<file path="src/rtl/colision_lane_monitor_pkg.sv">
// Shared types and default sizing for the lane collision monitor.
// The FSM encoding and the safe-lane code live here so the mux and the top agree.
package colision_pkg;

  typedef enum logic [1:0] {
    IDLE   = 2'd0,
    ARMING = 2'd1,
    HIT    = 2'd2
  } state_t;

  localparam int SAFE_LANE     = 0;
  localparam int LANES_DEF     = 8;
  localparam int SEL_WIDTH_DEF = 3;
  localparam int FILTER_DEF    = 2;

endpackage

</file>
<file path="src/rtl/colision_lane_monitor_lane_select_mux.sv">
// LANES:1 overlap selector. The output is high only for an in-range, non-safe,
// unmasked lane whose overlap bit is set.
module lane_select_mux
  import colision_pkg::*;
#(
  parameter int LANES     = LANES_DEF,
  parameter int SEL_WIDTH = SEL_WIDTH_DEF
) (
  input  logic [SEL_WIDTH-1:0] i_sel,
  input  logic [LANES-1:0]     i_lanes,
  input  logic [LANES-1:0]     i_mask,
  output logic                 o_q
);

  logic [LANES-1:0] w_lane_hit;

  // One decoder leg per lane; codes at or beyond LANES never match any leg.
  genvar gi;
  generate
    for (gi = 0; gi < LANES; gi++) begin : g_lane
      localparam logic [SEL_WIDTH-1:0] CODE = SEL_WIDTH'(gi);
      if (gi == SAFE_LANE) begin : g_safe
        assign w_lane_hit[gi] = 1'b0;
      end else begin : g_real
        assign w_lane_hit[gi] = (i_sel == CODE) & i_lanes[gi] & i_mask[gi];
      end
    end
  endgenerate

  assign o_q = |w_lane_hit;

endmodule

</file>
<file path="src/rtl/colision_lane_monitor.sv">
// Registered lane collision monitor: selected overlap bit, consecutive-sample
// filter and a sticky hit flag that remembers the lane it came from.
module colision_lane_monitor
  import colision_pkg::*;
#(
  parameter int LANES     = LANES_DEF,
  parameter int SEL_WIDTH = SEL_WIDTH_DEF,
  parameter int FILTER    = FILTER_DEF
) (
  input  logic                 ColLane_CLOCK_50,
  input  logic                 ColLane_RESET_InHigh,
  input  logic                 ColLane_Enable_In,
  input  logic [SEL_WIDTH-1:0] ColLane_Select_Bus_In,
  input  logic [LANES-1:0]     ColLane_Lanes_Bus_In,
  input  logic [LANES-1:0]     ColLane_Mask_Bus_In,
  input  logic                 ColLane_Clear_In,
  output logic                 ColLane_Raw_Out,
  output logic                 ColLane_Hit_Out,
  output logic [SEL_WIDTH-1:0] ColLane_HitLane_Bus_Out
);

  localparam int CNT_W = (FILTER < 1) ? 1 : $clog2(FILTER + 1);
  localparam logic [CNT_W-1:0] CNT_MAX  = '1;
  localparam logic [CNT_W-1:0] FILTER_C = CNT_W'(FILTER);

  state_t               r_state;
  logic [CNT_W-1:0]     r_cnt;
  logic [SEL_WIDTH-1:0] r_prev_sel;
  logic                 r_raw;
  logic                 r_hit;
  logic [SEL_WIDTH-1:0] r_hit_lane;

  logic                 w_q;
  logic [CNT_W-1:0]     w_cnt_inc;
  logic [CNT_W-1:0]     w_cnt_new;

  lane_select_mux #(
    .LANES     (LANES),
    .SEL_WIDTH (SEL_WIDTH)
  ) u_mux (
    .i_sel   (ColLane_Select_Bus_In),
    .i_lanes (ColLane_Lanes_Bus_In),
    .i_mask  (ColLane_Mask_Bus_In),
    .o_q     (w_q)
  );

  // A lane change restarts the streak; staying on the same lane extends it.
  always_comb begin
    w_cnt_inc = (r_cnt == CNT_MAX) ? r_cnt : r_cnt + 1'b1;
    w_cnt_new = (ColLane_Select_Bus_In != r_prev_sel) ? CNT_W'(1) : w_cnt_inc;
  end

  always_ff @(posedge ColLane_CLOCK_50) begin
    if (ColLane_RESET_InHigh) begin
      r_state    <= IDLE;
      r_cnt      <= '0;
      r_prev_sel <= '0;
      r_raw      <= 1'b0;
      r_hit      <= 1'b0;
      r_hit_lane <= '0;
    end else begin
      r_raw <= w_q;
      if (ColLane_Clear_In) begin
        // Acknowledge discards any sample arriving on the same cycle.
        r_state <= IDLE;
        r_cnt   <= '0;
        r_hit   <= 1'b0;
      end else if (ColLane_Enable_In && (r_state != HIT)) begin
        r_prev_sel <= ColLane_Select_Bus_In;
        if (!w_q) begin
          r_cnt   <= '0;
          r_state <= IDLE;
        end else if (w_cnt_new >= FILTER_C) begin
          r_state    <= HIT;
          r_hit      <= 1'b1;
          r_hit_lane <= ColLane_Select_Bus_In;
          r_cnt      <= '0;
        end else begin
          r_cnt   <= w_cnt_new;
          r_state <= ARMING;
        end
      end
    end
  end

  assign ColLane_Raw_Out         = r_raw;
  assign ColLane_Hit_Out         = r_hit;
  assign ColLane_HitLane_Bus_Out = r_hit_lane;

endmodule

</file>
<file path="config.mk">
export PLATFORM = ihp-sg13g2
export DESIGN_NAME = colision_lane_monitor
export DESIGN_NICKNAME = d
export VERILOG_FILES = /design/src/rtl/colision_lane_monitor_pkg.sv /design/src/rtl/colision_lane_monitor_lane_select_mux.sv /design/src/rtl/colision_lane_monitor.sv
export SDC_FILE = /design/constraint.sdc
export NUM_CORES = 1
export LEC_CHECK = 0
export ABC_CLOCK_PERIOD_IN_PS = 1300
export BUFFER_PORTS_ARGS = -buffer_cell sg13g2_buf_1
export CAP_MARGIN = 15
export CELL_PAD_IN_SITES_DETAIL_PLACEMENT = 1
export CELL_PAD_IN_SITES_GLOBAL_PLACEMENT = 1
export CORE_AREA = 20 20 83 86
export DETAILED_ROUTE_END_ITERATION = 8
export DIE_AREA = 0 0 103 106
export GPL_TIMING_DRIVEN = 0
export HOLD_SLACK_MARGIN = 0.06
export PLACE_DENSITY = 0.59
export REMOVE_ABC_BUFFERS = 1
export SETUP_SLACK_MARGIN = 0.3
export SLEW_MARGIN = 20
export SYNTH_ARGS = -nofsm -noshare
export SYNTH_HDL_FRONTEND = slang
export SYNTH_SLANG_ARGS = --single-unit
</file>
<file path="constraint.sdc">
create_clock -name ColLane_CLOCK_50 -period 1.3 [get_ports ColLane_CLOCK_50]
set_input_delay 0.065 -clock ColLane_CLOCK_50 [delete_from_list [all_inputs] [get_ports ColLane_CLOCK_50]]
set_output_delay 0.065 -clock ColLane_CLOCK_50 [all_outputs]
set_load 0.05 [all_outputs]
</file>
# Yosys cells after proc, flatten, opt, wreduce, memory -nomap -nowiden
# Cells that the tools add are included.
# op_classes
add_sub_neg	1
n_lt_le_gt_ge	1
n_eq_ne	10
mux	6
n_bitwise	15
reduce_logical	6
# op_table
operator	n
1-bit bitwise AND	14
3-bit equality test, second input constant	4
2-bit two-way mux	6
7-bit OR reduction	1
3-bit by 2-bit equality test with 1-bit output, second input constant	2
4-bit AND reduction	1
3-bit by 1-bit equality test with 1-bit output, second input constant	1
3-bit inequality test	1
3-bit AND reduction	1
2-bit by 1-bit adder with 2-bit output, second input constant	1
2-bit equality test, second input constant	1
2-bit >= comparator, second input constant	1
2-bit inequality test, second input constant	1
2-bit AND reduction	1
2-bit OR reduction	1
1-bit logical AND	1
1-bit inverter	1
# word_totals
register_bits	12
out_inout_bits	5

# Logic depth before layout (Yosys ltp)
# Gate-level depths: netlist (run 1).
# depth
ltp_word	6
ltp_mapped	6
mapped_depth_nobuf	5

# Cells and area by module
# A second synthesis (run 1) with hierarchy kept.
# unflattened
hier_cells	60
hier_area_um2	1025.1
# modules_own_cells
mod	n_inst	cells_per_inst	area_per_inst_um2	seq_area_each_um2
colision_lane_monitor	1	49	880.0	489.9
lane_select_mux	1	11	145.1	0.0

# Least setup slack after synthesis (run 1)
# Ideal clock, no wire load.
# synth_path
path_kind	register -> register
startpoint	reg r_state[1]
endpoint	reg r_hit_lane[0] (netlist: ColLane_HitLane_Bus_Out[0])
setup_ns	0.122
arrival_ns	0.772
t_required_ns	1.178
setup_slack_ns	0.406
stages_incl_launch_ff	7
n_path_buf	1
cell_sequence	dfrbpq_1 -> inv_1 -> o21ai_1 -> buf_1 -> nor2_2 -> and3_2 -> mux2_1
# synth_via
elab_chain_len	3
# synth_lines
element	line	text
start: declaration	colision_lane_monitor.sv:26	state_t r_state;
start signal: assignment	colision_lane_monitor.sv:55	r_state <= IDLE;
start signal: assignment	colision_lane_monitor.sv:65	r_state <= IDLE;
start signal: assignment	colision_lane_monitor.sv:72	r_state <= IDLE;
2-bit inequality test	colision_lane_monitor.sv:68	end else if (ColLane_Enable_In && (r_state != HIT)) begin
1-bit logical AND	colision_lane_monitor.sv:68	
4-bit AND reduction (no source line)	--	
end signal: assignment	colision_lane_monitor.sv:76	r_hit_lane <= ColLane_Select_Bus_In;
end: declaration	colision_lane_monitor.sv:31	logic [SEL_WIDTH-1:0] r_hit_lane;
# Every way passes these cells.
# A chain may end at the register's enable or synchronous reset.

# Worst setup path after layout (run 1)
# layout_path
startpoint	reg r_prev_sel[2]
endpoint	reg r_hit_lane[0] (netlist: ColLane_HitLane_Bus_Out[0])
# layout_via
elab_chain_len	4
# layout_lines
element	line	text
start: declaration	colision_lane_monitor.sv:28	logic [SEL_WIDTH-1:0] r_prev_sel;
start signal: assignment	colision_lane_monitor.sv:69	r_prev_sel <= ColLane_Select_Bus_In;
3-bit inequality test	colision_lane_monitor.sv:50	w_cnt_new = (ColLane_Select_Bus_In != r_prev_sel) ? CNT_W'(1) : w_cnt_inc;
2-bit two-way mux	colision_lane_monitor.sv:50	
2-bit >= comparator	colision_lane_monitor.sv:73	end else if (w_cnt_new >= FILTER_C) begin
4-bit AND reduction (no source line)	--	
# Every way passes these cells.

==> results of run 1 <==
[metrics by stage]
stage,utilization,instance area (sq um)
global route,0.3582,1352
detailed placement,0.3361,1268
floorplan,-,1080
CTS,0.3500,1321
finish,0.3582,1352
global placement,0.3341,1261
[worst reg2reg max path: stages (launching register included)]
cell      delay, ns
dfrbpq_1       0.21
xnor2_1        0.10
and4_1         0.18
and3_2         0.18
mux2_1         0.17
[state kept, by name, summed over array words and instances (netlist names)]
name / cells
ColLane_Hit_Out: 1
r_prev_sel: 3
r_cnt: 1
r_state: 1
ColLane_HitLane_Bus_Out: 3
ColLane_Raw_Out: 1
[logic make-up (layout without fill, tap and decap cells)]
logic type	count (synthesis)	in the layout	synth area share
simple gates	26	26	0.2275
compound gates	13	13	0.1216
flops	10	10	0.4762
buf+inv	5	38	0.03528
mux	4	4	0.08995
xor+xnor	3	3	0.04233
other cells	1	10	0.007055
[layout make-up]
cell class	instances	area share
inverter	3	0.01611
multi-input combinational	46	0.3664
sequential	10	0.3638
tie	10	0.05369
clock buffer	3	0.02013
timing repair buffer	32	0.1799
[repair_timing]
item                       in CTS  in global routing
pin swaps                       1                  2
hold buffers                    1                  0
setup endpoints to repair       3                  3
setup buffers                   1                  4
hold endpoints to repair        1                  0
gates resized for setup         0                  1
[cell usage in the layout, fill, tap and decap left out]
cell and count:
a21o_1 1, a21oi_1 6, a22oi_1 2, and2_1 1
and3_2 1, and4_1 1, buf_1 30, buf_2 4
dfrbpq_1 9, dfrbpq_2 1, dlygate4sd3_1 1, inv_1 2
inv_4 1, mux2_1 3, mux4_1 1, nand2_1 8
nand3_1 1, nand3b_1 2, nor2_1 3, nor2_2 1
nor2b_1 7, o21ai_1 4, or2_1 1, tiehi 10
xnor2_1 3
[how the worst max path moves through the flow]
stage	start	to	slack, ns	cells after the start
floorplan	r_state[1]	ColLane_HitLane_Bus_Out[1]	0.39	5
finish	r_prev_sel[2]	ColLane_HitLane_Bus_Out[0]	0.35	4
global placement	ColLane_Select_Bus_In[0]	ColLane_HitLane_Bus_Out[2]	0.16	6
detailed placement	ColLane_Select_Bus_In[0]	ColLane_HitLane_Bus_Out[0]	0.16	6
CTS	r_prev_sel[1]	ColLane_HitLane_Bus_Out[0]	0.32	4
global route	r_prev_sel[1]	ColLane_HitLane_Bus_Out[0]	0.30	4
[power by group]
group / switching [mW] / internal (mW)
Clock: 0.0659 / 0.0461
Combinational: 0.0339 / 0.0314
Sequential: 0.00230 / 0.422
Total: 0.102 / 0.499
[per-layer routing]
| metal | up-vias | global-route usage | part of all wire |
|---|---|---|---|
| Metal4 | 0 | 0 | 0.0027 |
| Metal5 | - | 0 | 0 |
| Metal2 | 208 | 0.08368 | 0.58 |
| Metal3 | 2 | 0.04444 | 0.42 |
| Metal1 | 295 | - | - |
==> results.md, run 1 <==
* Status: completed
* Synth Instances at 62
* Total gr overflow at 0
* R2r worst-path depth at 4
* Kind of cell adding the most delay to the critical path: simple AND/OR/NAND/NOR gates
* Metal4 WL at approximately 6 um
* Actual slew at the worst max-slew pin at about 0.22 ns
* FF-to-FF End: ColLane_HitLane_Bus_Out[0]
* FF-to-FF setup slack at around 0.35 ns
* Setup Viol. Count Final at 0
* Max-fanout violation count at 0
* Metal3 wire length at 948 um
* CP max-delay cell: dfrbpq_1
* Num rows at 16
* DRC at 0
* Post-Route WL at around 2300 um
* Clk root buf: buf_2
* FILL cells at about 300
* Pin count of the biggest net entering global routing at 9
* Setup Skew at roughly 0.00052 ns
* Antenna violations before repair at 0
* Critical path peak fanout at 3
* Setup TNS at 0 ns
* Register area share after synthesis at 0.4762
* Port Buffers at 25
* Area growth syn-to-layout at 31.39%
* Via Count at around 510
* Nets at between 100 and 150
* RSZ-0062 raised after global routing: false
* Achievable Freq at 1052 MHz
* Metal2 wire length at between 1000 and 1500 um
* CP Class: reg -> reg
* Io pins at 28
* CP Buf/Inv Count at 0
* Average instance area after synthesis at 16.59 sq um
* Yosys top cell area share at 0.4762
* DR iter-0 viols at 24
* Wirelength per Cell at between 20 and 25 um
* Top-count cell post-synth: dfrbpq_1
* Leakage Power at between 100 and 150 nW
* WP data arrival at 1.00 ns
* Final cell count without fillers at 104
* N_diodes at 0
* Yosys Warn Count at 1
* Routability cong. at around 0.57
* Ordered cell list for the critical path: xnor2_1 > and4_1 > and3_2 > mux2_1
* Hold path cells at 3
* Core area at between 3000 and 4000 sq um
* Synthesized flop and latch total at 10
* Die Y at approximately 110 um
* Max Cap Viol at 0
* Final Hold Fails at 0
* Power Total at around 600 uW
* Max-Slew Margin vs Limit at 0.9108
* DR vias/cell at approximately 4.9
* Clk sinks at 10
* Vias in the first global route at ~560
* Starting Density at 0.2726
* Chip width at between 100 and 150 um
* Final setup margin at between 0.3 and 0.4 ns
* Synth Cell Area at about 1000 sq um
* CP required at about 1.4 ns
* Num CTS Buffers at 3
* Netlist cell types at 22
* Reg-to-Reg Start: r_prev_sel[2]
* Global-route usage over all layers at 0.03054
* Worst Setup Start Kind: register
* Tap Cells at 0
* Fin crit share at 0.7313
* Dpl ws at between 0.15 and 0.2 ns
* Seq. cell area at just under 500 sq um
* Dominant synthesized flop cell: dfrbpq_1
* Worst-skew pair later-pin latency at around 0.16 ns
* Global-route wire length before repair at 3535 um
* Max Root-Sink Buffers at 2
* Synth area leaders: dfrbpq_1 (48%), nor2b_1 (6.2%), nand2_1 (5.6%)
* Power Density at between 400 and 500 nW/um^2
* Cell count after placement at 95
* Hold Crit Endpoint: r_prev_sel[2]
* Share of cells above drive strength 1 at 0.07692
* Crit end category: register
* Synth area leader: dfrbpq_1
* Synth cell count leaders: dfrbpq_1 (10), nand2_1 (8), nor2b_1 (7), a21oi_1 (6), o21ai_1 (4)
* IR drop worst, VDD at between 0.002 and 0.0025 V
* Final antenna-violating net count at 0
* Area of the die at 10920 sq um
* Clk pin slew, worst setup/hold paths at 0.06 ns
* Drt pass-1 iters at 4
* CTS tree: done
* CP max stage delay at between 0.2 and 0.25 ns
* Hold crit path type: in -> reg
* Hpwl dp at ~1900 um
* Area of the multi-input gates at 495.3 sq um
* Final min period at 0.9507 ns
* WHS at approximately 0.13 ns
* Slew Viols, Final at 0
* Hold_sp: ColLane_Select_Bus_In[2]
* H-tree depth at 1
Note: power is estimated with default switching activity, not from simulation.
==> run 2: changes to the inputs <==
- ABC_AREA: unset -> 1
- ABC_CLOCK_PERIOD_IN_PS: 1300 -> 810
- PLACE_DENSITY: 0.59 -> 0.68
- clock period: 1.3 -> 0.81 ns (I/O delays scaled with it)
==> run 2 against run 1 <==
The flow now finishes with violations (setup timing). Worst hold slack got worse by 0.077 ns. First-iteration DRC count is 25% higher. Die area unchanged. Core utilization grew 8.6 points. Synthesized cell count is 39% higher. Cell area increased by 24%. Highest routed layer is now Metal3. Final cell count rose by 31%. Critical endpoint is now ColLane_HitLane_Bus_Out[1]. Largest cell class unchanged. Largest power group unchanged.
==> results.md, run 2 <==
* Tap Cells at 0 (unchanged)
* Clock power frac at 0.173 (-0.013)
* CP Buf/Inv Count at 2 (+2)
* Worst Setup Start Kind: register
* Synth area leaders: dfrbpq_1 (42%), nand2_1 (11%), nor2_1 (5.7%)
* Core area at 3774 sq um (unchanged)
* Cell mode on critical path: nand3_1
* DR vias/cell at 4.485 (-7.6%)
* Fin util at 0.4442 (+0.08606)
* Slew Viols, Final at 0 (unchanged)
* Actual slew at the worst max-slew pin at 0.1754 ns (-0.04831 ns)
* Share of cells above drive strength 1 at 0.3235 (+0.2466)
* Wirelength per Cell at 19.96 um (-7.8%)
* CP max-delay cell: dfrbpq_2
* Netlist cell types at 19 (-14%)
* N_diodes at 0 (unchanged)
* Synth Cell Area at 1154 sq um (+12%)
* Total gr overflow at 0 (unchanged)
* Post-Route WL at 2715 um (+21%)
* Dominant synthesized flop cell: dfrbpq_1
* FILL cells at 295 (-3.0%)
* Num CTS Buffers at 3 (unchanged)
* Hpwl dp at 2160 um (+13%)
* Drt pass-1 iters at 3 (-1)
* Nets at 161 (+25%)
* Worst-skew pair later-pin latency at 0.16 ns (about the same)
* WP data arrival at 1.09 ns (+0.09 ns)
* CP Class: reg -> reg
* Final antenna-violating net count at 0 (unchanged)
* Register area share after synthesis at 0.4245 (-0.05170)
* Routability cong. at 0.4855 (-15%)
* Synth Instances at 86 (+39%)
* Area of the die at 10920 sq um (unchanged)
* Setup Skew at 0.001907 ns (+0.001392 ns)
* Leakage Power at 125.6 nW (-12%)
* Max-fanout violation count at 0 (unchanged)
* Die Y at 106 um (unchanged)
* Num rows at 16 (unchanged)
* Reg power frac at 0.683 (-0.022)
* IR drop worst, VDD at 0.004043 V (+85%)
* NetSw at 186.7 uW (+83%)
* CP required at 0.86 ns (-0.49 ns)
* RSZ-0062 raised after global routing: true
* H-tree depth at 1 (unchanged)
* Pin count of the biggest net entering global routing at 8 (-1)
* Top-count cell post-synth: nand2_1
* Status: finished with violations
* Max Root-Sink Buffers at 2 (unchanged)
* Clk pin slew, worst setup/hold paths at 0.06 ns (about the same)
* Fin crit share at 1.274 (+0.5425)
* Setup TNS at -1.130 ns (-1.130 ns)
* Io pins at 28 (unchanged)
* Chip width at 103 um (unchanged)
* Via Count at 610 (+21%)
* Port Buffers at 25 (unchanged)
* Starting Density at 0.3058 (+0.03317)
* Antenna violations before repair at 0 (unchanged)
* Power Density at 604.3 nW/um^2 (+36%)
* Synth area leader: dfrbpq_1
* Yosys top cell area share at 0.4245 (-0.05170)
* Clk root buf: buf_2
* Vias in the first global route at 665 (+19%)
* DRC at 0 (unchanged)
* Final Hold Fails at 0 (unchanged)
* Failing checks: setup timing
* Hold crit path type: in -> reg
* Switch share at 0.1842 (+0.01439)
* Commonest non-fill, non-tap cell in the layout: buf_1
* Yosys Warn Count at 1 (unchanged)
* Global-route wire length before repair at 4262 um (+21%)
* Ordered cell list for the critical path: inv_2 > nand2_2 > nand3_1 > nand2b_2 > nor3_2 > buf_1 > nand3_1 > nand2_1 > nor2b_2
* Area growth syn-to-layout at 45.28%
* Comb pwr share at 0.144 (+0.035)
* Commonest cells after routing, fill and taps aside: buf_1 (29), nand2_1 (14), tiehi (10)
* Synthesized flop and latch total at 10 (unchanged)
* Max-Slew Margin vs Limit at 0.9301 (+0.01927)
* Setup Viol. Count Final at 8 (+8)
* Final setup margin at -0.2218 ns (-0.5710 ns)
* Critical path peak fanout at 5 (+2)
* Achievable Freq at 969.2 MHz (-7.9%)
* Kind of cell adding the most delay to the critical path: simple AND/OR/NAND/NOR gates
* Average instance area after synthesis at 13.42 sq um (-19%)
* DR iter-0 viols at 30 (+25%)
* Cell Int Power at 826.3 uW (+66%)
* CTS tree: done
* Crit end category: register
* Global-route usage over all layers at 0.03603 (+0.005491)
* Final min period at 1.032 ns (+0.08104 ns)
* Max Cap Viol at 0 (unchanged)
* CP max stage delay at 0.21 ns (about the same)
* Clk sinks at 10 (unchanged)
* Synth cell count leaders: nand2_1 (17), dfrbpq_1 (10), inv_1 (9), nor2_1 (9), a21oi_1 (6)
## run 2: cell count changes in the layout (fill, tap and decap cells not counted), sizes merged, moves of 3 or more
cell    delta
buf        +7
inv        +9
mux2       -3
nand2     +13
nand2b     +6
nand3      +3
nor2       +9
nor2b      -3
xnor2      -3
## run 2: through the flow
stage	total power [mW]	cells	instance area, sq um	setup WS, ns	hold WS (ns)
global placement	0.8106	120	1401	-0.2396	0.2171
floorplan	0.7694	95	1219	-0.08290	0.09922
finish	1.013	136	1677	-0.2218	0.05256
detailed placement	0.8154	121	1408	-0.2480	0.2170
global route	1.052	136	1677	-0.3020	0.07353
CTS	1.013	132	1635	-0.1996	0.04358
## run 2: worst register-to-register path, stage delays in order (launching register included)
cell and delay, ns:
dfrbpq_2 0.21, inv_2 0.03, nand2_2 0.03, nand3_1 0.08, nand2b_2 0.13, nor3_2 0.17, buf_1 0.12, nand3_1 0.07
nand2_1 0.06, nor2b_2 0.03
## run 2: final cells by class
| type | count | area [sq um] | area share |
|---|---|---|---|
| clock buffers | 3 | 27.22 | 0.01623 |
| flip-flops and latches | 10 | 502.6 | 0.2998 |
| tie cells | 10 | 72.58 | 0.04329 |
| multi-input cells | 63 | 596.9 | 0.3561 |
| repair buffers | 38 | 393.7 | 0.2348 |
| inverters | 12 | 83.46 | 0.04978 |
## run 2: repair_timing
| item | 4_1_cts | 5_1_grt |
|---|---|---|
| setup buffers | 8 | 4 |
| gates resized for setup | 31 | 6 |
| pin swaps | 7 | 7 |
| setup endpoints to repair | 15 | 15 |
| endpoints found under the hold margin | 1 | 0 |
## run 2: kinds of logic (layout without fill, tap and decap cells)
| group | Yosys count | after routing | share of synthesized area |
|---|---|---|---|
| AO/OA/AOI/OAI | 11 | 11 | 0.08648 |
| AND/OR/NAND/NOR | 50 | 50 | 0.3899 |
| flip-flops | 10 | 10 | 0.4245 |
| other | 1 | 10 | 0.006289 |
| XOR/XNOR | 2 | 2 | 0.02516 |
| buffers and inverters | 12 | 53 | 0.06761 |
## run 2: final timing paths
check / cells past startpoint / slack, ns / startpoint / end
worst max-delay path: 9 / -0.22 / r_prev_sel[1] / ColLane_HitLane_Bus_Out[1]
worst min-delay path: 2 / 0.05 / ColLane_RESET_InHigh / ColLane_Raw_Out
worst max register to register: 9 / -0.22 / r_prev_sel[1] / ColLane_HitLane_Bus_Out[1]
worst min register to register: 2 / 0.31 / ColLane_HitLane_Bus_Out[2] / ColLane_HitLane_Bus_Out[2]
## run 2: power by group through the flow
stage / Combinational [mW] / Sequential, mW / Clock, mW
after floorplan: 0.0668 / 0.703 / 0
after global placement: 0.113 / 0.698 / 0
after detailed placement: 0.117 / 0.698 / 0
after CTS: 0.140 / 0.690 / 0.183
after global routing: 0.163 / 0.692 / 0.198
final: 0.146 / 0.692 / 0.175
## run 2: layer usage
metal | track usage | up-vias | routed length [um]
Metal4 | 0 | 0 | 0
Metal5 | 0 | - | 0
Metal1 | - | 363 | -
Metal3 | 0.04345 | 0 | 850
Metal2 | 0.1113 | 247 | 1865
==> run 3: changes to the inputs <==
- BUFFER_PORTS_ARGS: -buffer_cell sg13g2_buf_1 -> -buffer_cell sg13g2_buf_2
- REMOVE_ABC_BUFFERS: 1 -> unset
- SLEW_MARGIN: 20 -> unset
==> run 3 against run 2 <==
Largest power group unchanged. The run still ends with setup timing unresolved. Setup slack gained 0.069 ns. Via count rose by 4.9%. First-iteration DRC count is 33% lower. Die area unchanged.
==> results.md, run 3 (same netlist as run 2, synthesis figures left out) <==
* Status: finished with violations
* Failing checks: setup timing
* Commonest cells after routing, fill and taps aside: buf_2 (24), buf_1 (18), nand2_1 (13), tiehi (10), nor2_1 (9)
* Setup TNS at -0.7630 ns (+0.3670 ns)
* Setup Viol. Count Final at 7 (-1)
* Num rows at 16 (unchanged)
* Chip width at 103 um (unchanged)
* Drt pass-1 iters at 3 (unchanged)
* IR drop worst, VDD at 0.006423 V (+59%)
* Max-Slew Margin vs Limit at 0.9379 (+0.007889)
* Worst-skew pair later-pin latency at 0.17 ns (about the same)
* Num CTS Buffers at 3 (unchanged)
* Crit. Startpoint: r_prev_sel[1]
* DRC at 0 (unchanged)
* Fin area at 1774 sq um (+5.8%)
* Final cell count without fillers at 144 (+5.9%)
* Final setup margin at -0.1523 ns (+0.06948 ns)
* Die Y at 106 um (unchanged)
* Hold path cells at 2 (unchanged)
* Actual slew at the worst max-slew pin at 0.1556 ns (-0.01978 ns)
* Routability cong. at 0.4882 (+0.56%)
* Port Buffers at 25 (unchanged)
* Achievable Freq at 1039 MHz (+7.2%)
* Hpwl dp at 2038 um (-5.6%)
* Io pins at 28 (unchanged)
* Critical path capture point: ColLane_HitLane_Bus_Out[0]
* Vias in the first global route at 693 (+4.2%)
* Max Used Layer: Metal4
* Global-route usage over all layers at 0.03564 (-0.0003853)
* Cell count after placement at 121 (unchanged)
* Metal2 wire length at 1672 um (-10%)
* Worst Setup Start Kind: register
* Max-fanout violation count at 0 (unchanged)
* Global-route wire length before repair at 4075 um (-4.4%)
* H-tree depth at 1 (unchanged)
* Starting Density at 0.3058 (unchanged)
* Total gr overflow at 0 (unchanged)
* FF-to-FF setup slack at -0.15 ns (+0.07 ns)
* Critical path peak fanout at 4 (-1)
* Via Count at 640 (+4.9%)
* Area of the multi-input gates at 604.2 sq um (+1.2%)
* Slew Viols, Final at 0 (unchanged)
* DR vias/cell at 4.444 (-0.91%)
* Area growth syn-to-layout at 53.77%
* Antenna violations before repair at 0 (unchanged)
* Setup Skew at 0.006491 ns (+0.004584 ns)
* R2r worst-path depth at 9 (unchanged)
* Dpl ws at -0.1831 ns (+0.06497 ns)
* Max Root-Sink Buffers at 2 (unchanged)
* Reg-to-Reg Start: r_prev_sel[1]
* Core area at 3774 sq um (unchanged)
* Final Hold Fails at 0 (unchanged)
* FILL cells at 279 (-5.4%)
* Hold crit path type: in -> reg
* Seq. cell area at 500.8 sq um (-0.36%)
* Area of the die at 10920 sq um (unchanged)
* Leakage Power at 121.6 nW (-3.2%)
* Crit end category: register
* CTS tree: done
* WHS at 0.009061 ns (-0.04350 ns)
* WP data arrival at 1.02 ns (-0.07 ns)
* CP Class: reg -> reg
* Pin count of the biggest net entering global routing at 7 (-1)
* Tap Cells at 0 (unchanged)
* DR iter-0 viols at 20 (-33%)
* Placed instance area at 1461 sq um (+3.7%)
* Final min period at 0.9623 ns (-0.06948 ns)
* Commonest non-fill, non-tap cell in the layout: buf_2
* FF-to-FF End: ColLane_HitLane_Bus_Out[0]
* CP required at 0.87 ns (about the same)
* Power Density at 587.9 nW/um^2 (-2.7%)
* Share of cells above drive strength 1 at 0.4375 (+0.1140)
* Final antenna-violating net count at 0 (unchanged)
* Max Cap Viol at 0 (unchanged)
* Metal4 WL at 9 um (+9 um)
* Clk sinks at 10 (unchanged)
* Nets at 168 (+4.3%)
* Clk root buf: buf_2
* Power Total at 1.043 mW (+3.0%)
* Clk pin slew, worst setup/hold paths at 0.07 ns (about the same)
* Wirelength per Cell at 18.22 um (-8.8%)
* Fin util at 0.4702 (+0.02596)
* N_diodes at 0 (unchanged)
* Fin crit share at 1.188 (-0.08577)
* Post-Route WL at 2623 um (-3.4%)
* Metal3 wire length at 941 um (+11%)
* RSZ-0062 raised after global routing: true
run 3: cell types whose count changed in the layout (fill, tap and decap cells not counted), moves of 2 or more:
| cell | delta |
|---|---|
| buf_2 | +19 |
| a21oi_1 | -2 |
| nor2_2 | -2 |
| nor2_1 | +2 |
| a21oi_2 | +2 |
| buf_1 | -11 |
run 3: how the worst min path moves through the flow:
| stage | end | start | slack (ns) |
|---|---|---|---|
| 3_3_place_gp | ColLane_Raw_Out | ColLane_RESET_InHigh | 0.19 |
| 5_1_grt | ColLane_Raw_Out | ColLane_RESET_InHigh | -0.002 |
| 6_report | ColLane_Raw_Out | ColLane_RESET_InHigh | 0.009 |
| 3_5_place_dp | ColLane_Raw_Out | ColLane_RESET_InHigh | 0.19 |
| 2_1_floorplan | ColLane_Raw_Out | ColLane_RESET_InHigh | 0.1 |
| 4_1_cts | ColLane_Raw_Out | ColLane_RESET_InHigh | 0.0005 |
run 3: power breakdown:
part | switching [mW] | internal [mW] | total, mW
registers | 0.00673 | 0.684 | 0.690
clock network | 0.111 | 0.0876 | 0.199
logic | 0.0761 | 0.0776 | 0.154
total | 0.194 | 0.849 | 1.04
run 3: area by class of cell:
cell class	instances	share of cell area
inverters	12	0.04703
multi-input cells	63	0.3405
flip-flops and latches	10	0.2822
repair buffers	45	0.2699
tie cells	10	0.04090
clock buffers	4	0.01943
run 3: timing repair:
action / in CTS / in global routing
gates resized for setup: 24 / 3
endpoints found under the setup margin: 14 / 15
setup buffers: 17 / 2
endpoints found under the hold margin: 1 / 1
pin swaps: 5 / 4
run 3: worst max-delay path: stages, from the launching register on:
cell and delay [ns]:
dfrbpq_2 0.21, inv_2 0.03, nand2_2 0.03, nand3_1 0.06, nand2b_2 0.12, nor3_2 0.14, buf_2 0.12, nand3_1 0.06
nand2_1 0.05, nor2b_2 0.03
run 3: per-layer routing:
metal / up-vias / track usage
Metal1: 378 / -
Metal2: 260 / 0.1007
Metal3: 2 / 0.04970
Metal4: 0 / 0
Metal5: - / 0
